===== src/rtl/controller_sequencer.sv =====
// Control unit for a SAP-style 8-bit CPU: a six-state one-hot ring (T1..T6) plus a
// halted flag; all datapath controls decode from the registered T-state and the opcode.
module controller_sequencer (
    input  logic       clk,
    input  logic       clr,
    input  logic [3:0] opcode,
    output logic       cp,
    output logic       ep,
    output logic       lm,
    output logic       ce,
    output logic       li,
    output logic       ei,
    output logic       la,
    output logic       ea,
    output logic       su,
    output logic       eu,
    output logic       lb,
    output logic       lo,
    output logic       hlt,
    output logic [5:0] tstate
);

    localparam logic [3:0] OP_LDA = 4'b0000;
    localparam logic [3:0] OP_ADD = 4'b0001;
    localparam logic [3:0] OP_SUB = 4'b0010;
    localparam logic [3:0] OP_OUT = 4'b1110;
    localparam logic [3:0] OP_HLT = 4'b1111;

    typedef enum logic [5:0] {
        T1 = 6'b000001,
        T2 = 6'b000010,
        T3 = 6'b000100,
        T4 = 6'b001000,
        T5 = 6'b010000,
        T6 = 6'b100000
    } t_state_e;

    t_state_e state_q, state_d;
    logic     halted_q, halted_d;

    // NOTE: state registers use non-blocking assignments so every flop samples
    // pre-edge values; blocking here would create order-dependent simulation.
    always_ff @(posedge clk) begin
        if (clr) begin
            state_q  <= T1;
            halted_q <= 1'b0;
        end else begin
            state_q  <= state_d;
            halted_q <= halted_d;
        end
    end

    // NOTE: every signal driven below gets a default before any branching, so no
    // path leaves a value unassigned and no latch is inferred.
    always_comb begin
        state_d  = T1;
        halted_d = halted_q;
        cp = 1'b0; ep = 1'b0; lm = 1'b0; ce = 1'b0;
        li = 1'b0; ei = 1'b0; la = 1'b0; ea = 1'b0;
        su = 1'b0; eu = 1'b0; lb = 1'b0; lo = 1'b0;
        hlt = 1'b0;

        if (halted_q) begin
            state_d = state_q;
        end else begin
            case (state_q)
                T1: state_d = T2;
                T2: state_d = T3;
                T3: state_d = T4;
                T4: begin
                    if (opcode == OP_HLT) begin
                        state_d  = T4;
                        halted_d = 1'b1;
                    end else begin
                        state_d = T5;
                    end
                end
                T5: state_d = T6;
                T6: state_d = T1;
                // Any non-one-hot ring value recovers to T1 on the next edge.
                default: state_d = T1;
            endcase
        end

        if (!clr && !halted_q) begin
            case (state_q)
                T1: begin ep = 1'b1; lm = 1'b1; end
                T2: cp = 1'b1;
                T3: begin ce = 1'b1; li = 1'b1; end
                T4: begin
                    case (opcode)
                        OP_LDA, OP_ADD, OP_SUB: begin ei = 1'b1; lm = 1'b1; end
                        OP_OUT:                 begin ea = 1'b1; lo = 1'b1; end
                        OP_HLT:                 hlt = 1'b1;
                        default: ;
                    endcase
                end
                T5: begin
                    case (opcode)
                        OP_LDA:         begin ce = 1'b1; la = 1'b1; end
                        OP_ADD, OP_SUB: begin ce = 1'b1; lb = 1'b1; end
                        default: ;
                    endcase
                end
                T6: begin
                    case (opcode)
                        OP_ADD: begin eu = 1'b1; la = 1'b1; end
                        OP_SUB: begin eu = 1'b1; la = 1'b1; su = 1'b1; end
                        default: ;
                    endcase
                end
                default: ;
            endcase
        end

        if (!clr && halted_q) begin
            hlt = 1'b1;
        end
    end

    assign tstate = state_q;

endmodule


===== config.mk =====
export PLATFORM = asap7
export DESIGN_NAME = controller_sequencer
export DESIGN_NICKNAME = d
export VERILOG_FILES = /design/src/rtl/controller_sequencer.sv
export SDC_FILE = /design/constraint.sdc
export NUM_CORES = 1
export LEC_CHECK = 0
export BUFFER_PORTS_ARGS = -buffer_cell BUFx4_ASAP7_75t_R
export CAP_MARGIN = 40
export CORE_MARGIN = 1
export CORE_UTILIZATION = 30
export CORNER = TC
export CTS_CLUSTER_SIZE = 24
export DETAILED_ROUTE_END_ITERATION = 10
export PLACE_DENSITY_LB_ADDON = 0.3
export SLEW_MARGIN = 20
export SYNTH_ARGS = -nofsm -noshare
export SYNTH_HDL_FRONTEND = slang
export SYNTH_SLANG_ARGS = --single-unit
export TNS_END_PERCENT = 100

===== constraint.sdc =====
# times in ps, capacitances in fF
create_clock -name clk -period 290 [get_ports clk]
set_input_delay 58 -clock clk [delete_from_list [all_inputs] [get_ports clk]]
set_output_delay 58 -clock clk [all_outputs]
set_load 2 [all_outputs]

### After elaboration in Yosys (flattened, before gate mapping)

Index checks and enable logic that the tools add are counted.

* equal/unequal tests: 10
* mux-type cells: 34
* reductions and logical operators: 7

Operator list (count)
* 6-bit case mux with 5 select lines: 1
* 1-bit two-way mux: 29
* 4-bit == test, second input constant: 2
* 6-bit by 1-bit == test with 1-bit output, second input constant: 1
* 6-bit by 2-bit == test with 1-bit output, second input constant: 1
* 6-bit by 3-bit == test with 1-bit output, second input constant: 1
* 6-bit by 4-bit == test with 1-bit output, second input constant: 1
* 6-bit by 5-bit == test with 1-bit output, second input constant: 1
* 6-bit == test, second input constant: 1
* 1-bit case mux with 2 select lines: 3
* 5-bit two-way mux: 1
* 4-bit by 1-bit == test with 1-bit output, second input constant: 1
* 4-bit by 2-bit == test with 1-bit output, second input constant: 1
* 4-bit zero test: 1
* 3-bit OR reduction: 1
* 1-bit logical AND: 2
* 1-bit zero test: 2
* 2-bit OR reduction: 1

* register bits after elaboration: 7
* input port bits: 6
* output and inout bits: 19
* logic and storage cells: 53

### Longest topological paths before layout

Gate-level depths: netlist of run 1.

* depth after elaboration: 5
* mapped depth: 5
* gate-level depth less buffers: 4

### Least setup slack after synthesis of run 1

OpenSTA, ideal clock, no wires.

* path type: reg2out
* start: reg state_q[0] (netlist: tstate[0])
* end: out lo
* data arrival time: 220.6 ps
* data required time: 232.0 ps
* slack: 11.4 ps
* stages on the path, launching flop included: 5
* buffers on the path: 1
* path through: DFFHQNx1 > AND4x1 > AND3x2 > AND5x1 > BUFx2

* word-level cells in the longest chain between the ends: 3

RTL lines
* from (decl): RTL line 38 `t_state_e state_q, state_d;`
* from (signal assigned): RTL line 48 `state_q <= state_d;`
* 6-bit by 4-bit == test with 1-bit output
* 1-bit two-way mux (2 in series)
* to (decl): RTL line 18 `output logic lo,`

No other way between the ends.

### Final worst setup path of run 1

* start: reg state_q[4] (netlist: tstate[4])
* end: out lm

* word-level cells in the longest chain between the ends: 3
* elaborated cells on any way between the ends: 4
* those cells by class: 2 x eq/ne; 2 x mux

RTL lines
* 6-bit by 4-bit == test with 1-bit output or 6-bit by 1-bit == test with 1-bit output (tied branches): RTL line 86 `case (state_q)`
* 1-bit case mux with 2 select lines *: RTL line 86
* 1-bit two-way mux *: RTL line 85 `if (!clr && !halted_q) begin`
* to (decl): RTL line 9 `output logic lm,`

Every way passes the cells marked *; elsewhere a longest branch is shown, timed or not.

==> summary.txt, run 1 <==
Outcome
  – Status: finished with violations
  – Failing checks: setup timing

Floorplanning
  – Initial core utilization: 0.3125
  – Rows: 19
  – Chip height: ~7.3 µm
  – Die Wd: 7.263 µm
  – Area of the die: roughly 53 µm²
  – CORE AREA: 26.59 µm²
  – I/O pin total: 25

Synthesis
  – Top-area cell type share of the netlist area: 0.2456
  – Area leader, netlist: DFFHQNx1
  – Cell Area, Synth: approximately 8.3 µm²
  – Seq/Total Area, Yosys: 0.2456
  – FF+latch count, synth: 7
  – XOR/XNOR Fraction of Synth Area: 0.01930
  – Adder and majority gate portion of the synthesized area: 0
  – Post-synthesis compound-gate area fraction: 0.1789
  – Post-Synthesis Cells: 76
  – Largest cells by area after synthesis: DFFHQNx1, AND3x1, OA211x2
  – Avg Inst Size Synth: ~0.11 µm²
  – Yosys warnings: 1
  – Simple-Gate Fraction of Synth Area: 0.4526
  – Largest family of logic cells by synthesized area: simple AND/OR/NAND/NOR gates
  – Synth cell types: 21
  – Synthesized net count: 82

Clock tree
  – CTS tree: built
  – CTS root buf: BUFx2
  – CTS clock-pin slew for the worst setup and hold paths: between 10 and 15 ps
  – CTS Buf Count: 3
  – H-tree depth: 1
  – Max clock buf depth: 2
  – CTS Sinks: 7
  – Worst skew pair latency: 37 ps

Finish
  – Proportion of layout cells with a drive suffix above 1: 0.6239
  – Final Util: 0.5280
  – Antenna diodes: 0
  – Register area: slightly above 2 µm²
  – P&R area growth vs syn: 68.94%
  – Multi-input logic area: ~5.8 µm²
  – Fillers: approximately 150
  – Final #Nets: approximately 120
  – Most frequent cells in the layout: BUFx4, BUFx3, INVx1, AND3x1
  – Design Area, Final: 14.04 µm²
  – Layout Cells excl Fill: between 150 and 200

Timing
  – RSZ-0062 raised after global routing: true
  – Fmax: around 3.3 GHz
  – Slew HR: 0.8686
  – WHS: ~74 ps
  – Fin Setup TNS: -41.82 ps
  – Final min period: approximately 300 ps
  – Final setup fails: 6
  – Final hold viol count: 0
  – Final Cycle Share: 1.033
  – Slew @ Worst Pin: 42.05 ps
  – Setup WS post-layout: -9.592 ps
  – Worst Clk Skew: approximately 1.7 ps
  – Final slew viol count: 0

Critical path
  – Cell repeated most along the worst path: AND3x4
  – Crit. End Element: output port
  – CP top delay family: simple AND/OR/NAND/NOR gates
  – Critical path type: flop to output port
  – Critical Path RT: around 230 ps
  – Buf/Inv on CP: 1
  – Slowest CP cell: DFFHQNx1
  – Max stage delay on crit path: between 60 and 70 ps
  – Worst endpoint data arrival time: around 240 ps
  – Reg2Reg Depth: 5
  – Reg-to-reg startpoint: tstate[4]$_SDFFE_PP0N_
  – Worst reg-to-reg setup slack: 79 ps
  – Crit path launch: tstate[4]$_SDFFE_PP0N_
  – CP max FO: 6
  – Worst r2r dst: tstate[3]$_SDFFE_PP0N_
  – Startpoint Class: flop
  – Critical-path cell list: AND4x1 > AND3x4 > AND3x4 > OR2x6 > BUFx6f

Detailed routing
  – Initial drt markers: 24
  – M4 WL: around 21 µm
  – Routed Antenna Nets: 0
  – DRC violations left: 0
  – Vias: about 850
  – M2 WL: 79 µm
  – M3 routed WL: 108 µm
  – Final wirelength: 218 µm
  – Wirelength per Cell: 1.406 µm
  – Vias per cell: about 5.5
  – Top Metal Used: M5
  – DRT Pass-1 Iters: 2

Min path
  – Worst hold path type: input port to flop
  – Worst hold stages: 4
  – Hold_sp: clr
  – Worst hold endpoint: tstate[4]$_SDFFE_PP0N_

Global route
  – First-pass GRT wire length: about 360 µm
  – Vias in the first global route: about 840
  – GR Overflow Total: 0
  – Largest net degree at the start of global routing: 8
  – Total GRT Usage: 0.05384

Placement
  – Dpl cells: about 140
  – RePlAce Congestion: between 0.4 and 0.5
  – Hpwl dp: between 150 and 200 µm
  – Cell area after placement: ~12 µm²
  – I/O Buffers: 24

Power and ir drop
  – Power per cell area: just over 10,000 nW/µm²
  – LEAKAGE: 17.16 nW
  – Max rail drop VDD: about 0.0042 V

Job
  – Max Cap Viol: 0
==> per-stage QoR <==
step	total power (W)	worst slack (ps)
floorplan	0.00008517	11.35
global placement	0.0001048	14.80
detailed placement	0.0001051	12.07
CTS	0.0001365	-8.505
global route	0.0001460	-14.76
finish	0.0001413	-9.592
==> metal layers <==
layer,track usage,vias up
M1,-,347
M2,0.09717,449
M3,0.1141,46
M4,0.02843,10
M5,0.02243,0
M6,0,0
M7,0,-
==> power breakdown <==
part / internal (W) / leakage, nW / switching [W]
combinational: 0.0000474 / 15.3 / 0.0000308
sequential: 0.0000352 / 1.55 / 0.00000363
clock: 0.0000139 / 0.273 / 0.0000104
==> final cells by class <==
class / count / share of cell area
inverters: 13 / 0.04050
repair buffers: 40 / 0.3001
multi-input cells: 53 / 0.4143
flip-flops and latches: 7 / 0.1454
clock buffers: 4 / 0.02077
well taps: 38 / 0.07892
==> worst max path at each step <==
stage	depth (start not counted)	slack, ps	end
2_1_floorplan	4	11	lo
3_3_place_gp	5	15	ce
3_5_place_dp	5	12	la
4_1_cts	5	-9	lm
5_1_grt	5	-15	lm
6_report	5	-10	lm
==> kinds of logic after synthesis <==
| family | after synthesis |
|---|---|
| AOI/OAI and AO/OA | 14 |
| DFF | 7 |
| buffers and inverters | 16 |
| and+or+nand+nor | 38 |
| xor gates and xnor gates | 1 |
==> cells in the mapped netlist <==
cell      number
AND3x1        10
INVx1         13
AOI21x1        1
NAND2x1        4
NOR2x1         2
AND5x1         1
OA211x2        6
OR3x1          1
AND2x2         7
BUFx2          2
XOR2x2         1
AND3x2         1
DFFHQNx1       7
AND4x1         5
OR2x6          1
OA21x2         4
AND3x4         1
OR2x2          1
AO21x1         3
BUFx6f         1
AND4x2         4
==> worst reg2reg max path, stage delays in order (launching register included) <==
cell and delay (ps):
DFFHQNx1 65, AND4x1 41, AND3x2 35, BUFx3 20, AO21x1 14, OA211x2 25
==> registers in the layout, indices dropped and copies added, names as in the netlist <==
name and cells:
tstate 6, halted_q 1
==> timing repair <==
action                                  CTS  global route
endpoints found under the setup margin   10             9
hold buffers                              0             0
gates resized for setup                  16             5
setup buffers                             6             1
pin swaps                                12             3
Note: power is estimated with default switching activity, not from simulation.
==> run 2: changes to the inputs <==
Settings changed: CELL_PAD_IN_SITES_DETAIL_PLACEMENT set to 0, CELL_PAD_IN_SITES_GLOBAL_PLACEMENT set to 1.
==> summary.txt, run 2 (same netlist as run 1, synthesis figures left out) <==
Outcome
  – Status: finished with violations
  – Failing checks: setup timing

Detailed routing
  – Top Metal Used: M5
  – Routed Antenna Nets: 0 (unchanged)
  – M2 WL: 74 µm (-6.3%)
  – DRC violations left: 0 (unchanged)
  – Vias: 832 (-2.3%)
  – Vias per cell: 5.368 (-2.3%)
  – Final wirelength: 209 µm (-4.1%)
  – M4 WL: 13 µm (-38%)
  – M3 routed WL: 105 µm (-2.8%)
  – Initial drt markers: 4 (-83%)
  – Wirelength per Cell: 1.348 µm (-4.1%)
  – DRT Pass-1 Iters: 2 (unchanged)

Critical path
  – Max stage delay on crit path: 68 ps (+3 ps)
  – Buf/Inv on CP: 1 (unchanged)
  – CP top delay family: simple AND/OR/NAND/NOR gates
  – Startpoint Class: flop
  – Critical path type: flop to output port
  – Worst endpoint data arrival time: 242 ps (about the same)
  – Crit. End Element: output port
  – CP max FO: 6 (unchanged)
  – Critical Path RT: 232 ps (about the same)
  – Slowest CP cell: DFFHQNx2
  – Critical-path cell list: AND4x2 > AND3x4 > AND3x1 > OA21x2 > BUFx6f

Power and ir drop
  – Sequential Power Share: 0.285 (+0.010)
  – Power per cell area: 9840 nW/µm² (-2.2%)
  – Clock power share: 0.175 (+0.003)
  – LEAKAGE: 17.39 nW (+1.4%)
  – Switching pwr: 0.00004401 W (-1.8%)
  – Max rail drop VDD: 0.005094 V (+22%)
  – Internal power: 0.00009427 W (-2.2%)
  – Switching share of total power: 0.3182 (+0.0009375)
  – Comb power frac: 0.540 (-0.013)

Timing
  – Final Cycle Share: 1.036 (+0.002878)
  – Setup WS post-layout: -10.43 ps (-0.8345 ps)
  – Fmax: 3.329 GHz (-0.28%)
  – Final min period: 300.4 ps (+0.8345 ps)
  – Final hold viol count: 0 (unchanged)
  – Fin Setup TNS: -29.34 ps (+12.48 ps)
  – Slew HR: 0.8489 (-0.01972)
  – RSZ-0062 raised after global routing: true
  – Final setup fails: 4 (-2)
  – Final slew viol count: 0 (unchanged)
  – Worst Clk Skew: 1.940 ps (+0.2234 ps)
  – Slew @ Worst Pin: 48.36 ps (+6.312 ps)

Clock tree
  – CTS clock-pin slew for the worst setup and hold paths: 15 ps (about the same)
  – Max clock buf depth: 2 (unchanged)
  – CTS Sinks: 7 (unchanged)
  – CTS tree: built
  – CTS root buf: BUFx2
  – CTS Buf Count: 3 (unchanged)
  – H-tree depth: 1 (unchanged)
  – Hold buffer count at cts: 0 (unchanged)
  – Worst skew pair latency: 37 ps (about the same)

Finish
  – Final #Nets: 124 (unchanged)
  – Most common cell after layout, fill and taps aside: BUFx3
  – Most frequent cells in the layout: BUFx3, INVx1, BUFx4, AND3x1
  – Proportion of layout cells with a drive suffix above 1: 0.6325 (+0.008547)
  – Design Area, Final: 14.06 µm² (+0.10%)
  – Largest register FFs: 6 (unchanged)
  – Antenna diodes: 0 (unchanged)
  – P&R area growth vs syn: 69.11%

Floorplanning
  – Die Wd: 7.263 µm (unchanged)
  – Chip height: 7.263 µm (unchanged)
  – Rows: 19 (unchanged)
  – CORE AREA: 26.59 µm² (unchanged)
  – I/O pin total: 25 (unchanged)
  – Initial core utilization: 0.3125 (unchanged)
  – Area of the die: 52.75 µm² (unchanged)

Placement
  – Hpwl dp: 168.5 µm (-1.7%)
  – Cell area after placement: 12.36 µm² (unchanged)
  – RePlAce Congestion: 0.4820 (-2.2%)
  – I/O Buffers: 24 (unchanged)

Job
  – Max Cap Viol: 0 (unchanged)

Global route
  – First-pass GRT wire length: 338 µm (-5.1%)
  – GR Overflow Total: 0 (unchanged)
  – Largest net degree at the start of global routing: 8 (unchanged)
  – Total GRT Usage: 0.05160 (-0.002247)
  – Vias in the first global route: 795 (-4.8%)

Min path
  – Worst hold path type: input port to flop
-- run 2: through the flow --
stage / util / hold WS (ps) / instances / setup slack, ps / power, W
finish: 0.5285 / 62.41 / 155 / -10.43 / 0.0001383
global route: 0.5285 / 62.35 / 155 / -17.63 / 0.0001434
CTS: 0.5203 / 61.90 / 154 / -9.632 / 0.0001388
detailed placement: 0.4649 / 85.87 / 144 / 6.495 / 0.0001058
global placement: 0.4649 / 84.89 / 144 / 7.294 / 0.0001058
floorplan: - / 84.32 / 76 / 11.35 / 0.00008517
-- run 2: worst paths after layout --
| path | startpoint | end | slack (ps) | depth (start not counted) |
|---|---|---|---|---|
| min reg2reg | halted_q$_SDFF_PP0_ | tstate[2]$_SDFFE_PP0N_ | 82 | 2 |
| max | tstate[2]$_SDFFE_PP0N_ | la | -10 | 5 |
| min | clr | halted_q$_SDFF_PP0_ | 62 | 3 |
| max reg2reg | tstate[0]$_SDFFE_PP1N_ | tstate[4]$_SDFFE_PP0N_ | 75 | 5 |
-- run 2: repair_timing --
action	CTS	global route
pin swaps	10	8
endpoints found under the hold margin	0	0
setup endpoints to repair	11	11
resized for setup	17	7
setup buffers	6	1
-- run 2: final cells by class --
class | count | area, µm²
fill | 164 | 12.54
multi-input combinational | 53 | 5.817
timing repair buffer | 40 | 4.214
sequential | 7 | 2.056
tap | 38 | 1.108
inverter | 13 | 0.5686
clock buffer | 4 | 0.2916
-- run 2: worst min-delay path, cell delays in order --
cell and delay [ps]:
BUFx4 19, INVx1 12, AND2x2 23
-- run 2: per-layer routing --
metal	up-vias	track usage
M7	-	0
M6	0	0
M5	0	0.03239
M4	21	0.01706
M3	39	0.1036
M2	425	0.09949
M1	347	-
-- run 2: power groups by stage --
stage          sequential [W]  combinational [W]  clock [W]
2_1_floorplan       0.0000408          0.0000444          0
3_3_place_gp        0.0000408          0.0000650          0
3_5_place_dp        0.0000409          0.0000649          0
4_1_cts             0.0000395          0.0000748  0.0000246
5_1_grt             0.0000396          0.0000777  0.0000262
6_report            0.0000394          0.0000747  0.0000242
==> run 3: changes to the inputs <==
Settings changed: REMOVE_ABC_BUFFERS set to 1.
==> summary.txt, run 3 (same netlist as run 1, synthesis figures left out) <==
Finish
  – Fillers: 148 (-9.8%)
  – Final #Nets: 125 (+0.81%)
  – Most common cell after layout, fill and taps aside: BUFx3
  – P&R area growth vs syn: 71.04%
  – Design Area, Final: 14.22 µm² (+1.1%)
  – Proportion of layout cells with a drive suffix above 1: 0.6356 (+0.003115)
  – Layout Cells excl Fill: 156 (+0.65%)
  – Antenna diodes: 0 (unchanged)
  – Most frequent cells in the layout: BUFx3, BUFx4, INVx1, AND3x1
  – Largest register FFs: 6 (unchanged)
  – Register area: 2.041 µm² (-0.71%)
  – Multi-input logic area: 5.919 µm² (+1.8%)

Global route
  – Vias in the first global route: 797 (+0.25%)
  – Total GRT Usage: 0.05088 (-0.0007212)
  – Largest net degree at the start of global routing: 8 (unchanged)
  – GR Overflow Total: 0 (unchanged)
  – First-pass GRT wire length: 341 µm (+0.89%)

Detailed routing
  – M4 WL: 15 µm (+15%)
  – Final wirelength: 208 µm (-0.48%)
  – DRT Pass-1 Iters: 2 (unchanged)
  – Routed Antenna Nets: 0 (unchanged)
  – Top Metal Used: M5
  – Initial drt markers: 10 (+6)
  – Wirelength per Cell: 1.333 µm (-1.1%)
  – Vias per cell: 5.295 (-1.4%)
  – M3 routed WL: 99 µm (-5.7%)
  – DRC violations left: 0 (unchanged)
  – Vias: 826 (-0.72%)
  – M2 WL: 78 µm (+5.4%)

Clock tree
  – CTS root buf: BUFx2
  – CTS tree: built
  – CTS Sinks: 7 (unchanged)
  – CTS Buf Count: 3 (unchanged)
  – Worst skew pair latency: 37 ps (about the same)
  – CTS clock-pin slew for the worst setup and hold paths: 15 ps (about the same)
  – Max clock buf depth: 2 (unchanged)
  – H-tree depth: 1 (unchanged)

Placement
  – Dpl cells: 144 (unchanged)
  – RePlAce Congestion: 0.4600 (-4.6%)
  – Placement Setup Slack: 8.097 ps (+1.602 ps)
  – Hpwl dp: 168.7 µm (+0.12%)
  – Cell area after placement: 12.36 µm² (unchanged)
  – I/O Buffers: 24 (unchanged)

Critical path
  – Worst endpoint data arrival time: 242 ps (about the same)
  – Critical Path RT: 232 ps (about the same)
  – Startpoint Class: flop
  – Critical path type: flop to output port
  – CP max FO: 6 (unchanged)
  – Crit. End Element: output port

Floorplanning
  – I/O pin total: 25 (unchanged)
  – Initial core utilization: 0.3125 (unchanged)
  – Area of the die: 52.75 µm² (unchanged)
  – CORE AREA: 26.59 µm² (unchanged)
  – Rows: 19 (unchanged)
  – Chip height: 7.263 µm (unchanged)
  – Die Wd: 7.263 µm (unchanged)

Power and ir drop
  – Switching share of total power: 0.3242 (+0.005993)
  – Sequential Power Share: 0.283 (-0.002)
  – Power per cell area: 9646 nW/µm² (-2.0%)
  – Switching pwr: 0.00004445 W (+1.0%)
  – LEAKAGE: 17.67 nW (+1.6%)
  – Max rail drop VDD: 0.004812 V (-5.5%)
  – Clock power share: 0.177 (+0.002)
  – Comb power frac: 0.541 (about the same)
  – Internal power: 0.00009265 W (-1.7%)

Timing
  – Slew HR: 0.8678 (+0.01895)
  – Final min period: 300.0 ps (-0.4483 ps)
  – Fin Setup TNS: -43.61 ps (-14.27 ps)
  – Fmax: 3.334 GHz (+0.15%)
  – Final slew viol count: 0 (unchanged)
  – RSZ-0062 raised after global routing: true
  – Slew @ Worst Pin: 42.30 ps (-6.065 ps)
  – Final Cycle Share: 1.034 (-0.001546)
  – WHS: 61.85 ps (-0.5543 ps)
  – Final hold viol count: 0 (unchanged)
  – Setup WS post-layout: -9.978 ps (+0.4483 ps)
  – Worst Clk Skew: 2.117 ps (+0.1775 ps)
  – Final setup fails: 6 (+2)

Min path
  – Worst hold path type: input port to flop

Outcome
  – Status: finished with violations
  – Failing checks: setup timing

Job
  – Max Cap Viol: 0 (unchanged)
-- run 3: cell types whose count changed in the layout (fill, tap and decap cells not counted) --
cell / previous run / this run
AND3x2: 1 / 0
DFFHQNx1: 6 / 7
AND3x4: 3 / 4
DFFHQNx2: 1 / 0
INVx1: 13 / 12
BUFx3: 16 / 17
BUFx6f: 7 / 6
INVx2: 0 / 1
BUFx4f: 4 / 5
-- run 3: layout make-up --
type / instances / share of cell area
timing repair buffer: 41 / 0.3005
tap: 38 / 0.07795
sequential: 7 / 0.1436
inverter: 13 / 0.04103
clock buffer: 4 / 0.02051
multi-input combinational: 53 / 0.4164
-- run 3: stage by stage --
| step | utilization | power [W] |
|---|---|---|
| 4_1_cts | 0.5241 | 0.0001387 |
| 6_report | 0.5345 | 0.0001371 |
| 3_3_place_gp | 0.4649 | 0.0001055 |
| 5_1_grt | 0.5345 | 0.0001423 |
| 2_1_floorplan | - | 0.00008180 |
| 3_5_place_dp | 0.4649 | 0.0001058 |
-- run 3: metal layers --
metal	GRT usage	up-vias
M7	0	-
M6	0	0
M5	0.02076	0
M4	0.02437	21
M3	0.09926	41
M2	0.1044	415
M1	-	349
-- run 3: power groups by stage --
| stage | logic [W] | clock network [W] | registers (W) |
|---|---|---|---|
| global route | 0.0000772 | 0.0000260 | 0.0000390 |
| detailed placement | 0.0000657 | 0 | 0.0000401 |
| floorplan | 0.0000389 | 0 | 0.0000429 |
| global placement | 0.0000653 | 0 | 0.0000402 |
| finish | 0.0000741 | 0.0000243 | 0.0000387 |
| CTS | 0.0000753 | 0.0000246 | 0.0000387 |
-- run 3: timing repair --
action	in CTS	in global routing
resized for setup	17	7
hold buffers	0	0
setup endpoints to repair	11	12
setup buffers	7	2
pin swaps	12	3
-- run 3: final timing paths --
| check | start | end | slack [ps] | cells after the start |
|---|---|---|---|---|
| min | clr | halted_q$_SDFF_PP0_ | 62 | 3 |
| min reg2reg | halted_q$_SDFF_PP0_ | tstate[4]$_SDFFE_PP0N_ | 82 | 2 |
| max reg2reg | tstate[4]$_SDFFE_PP0N_ | tstate[3]$_SDFFE_PP0N_ | 62 | 6 |
| max | tstate[4]$_SDFFE_PP0N_ | lm | -10 | 5 |
-- run 3: critical path, stage by stage, from the launching register on --
cell	delay, ps
DFFHQNx1	66
AND4x1	41
AND3x4	34
AND3x4	29
OR2x6	20
BUFx6f	15
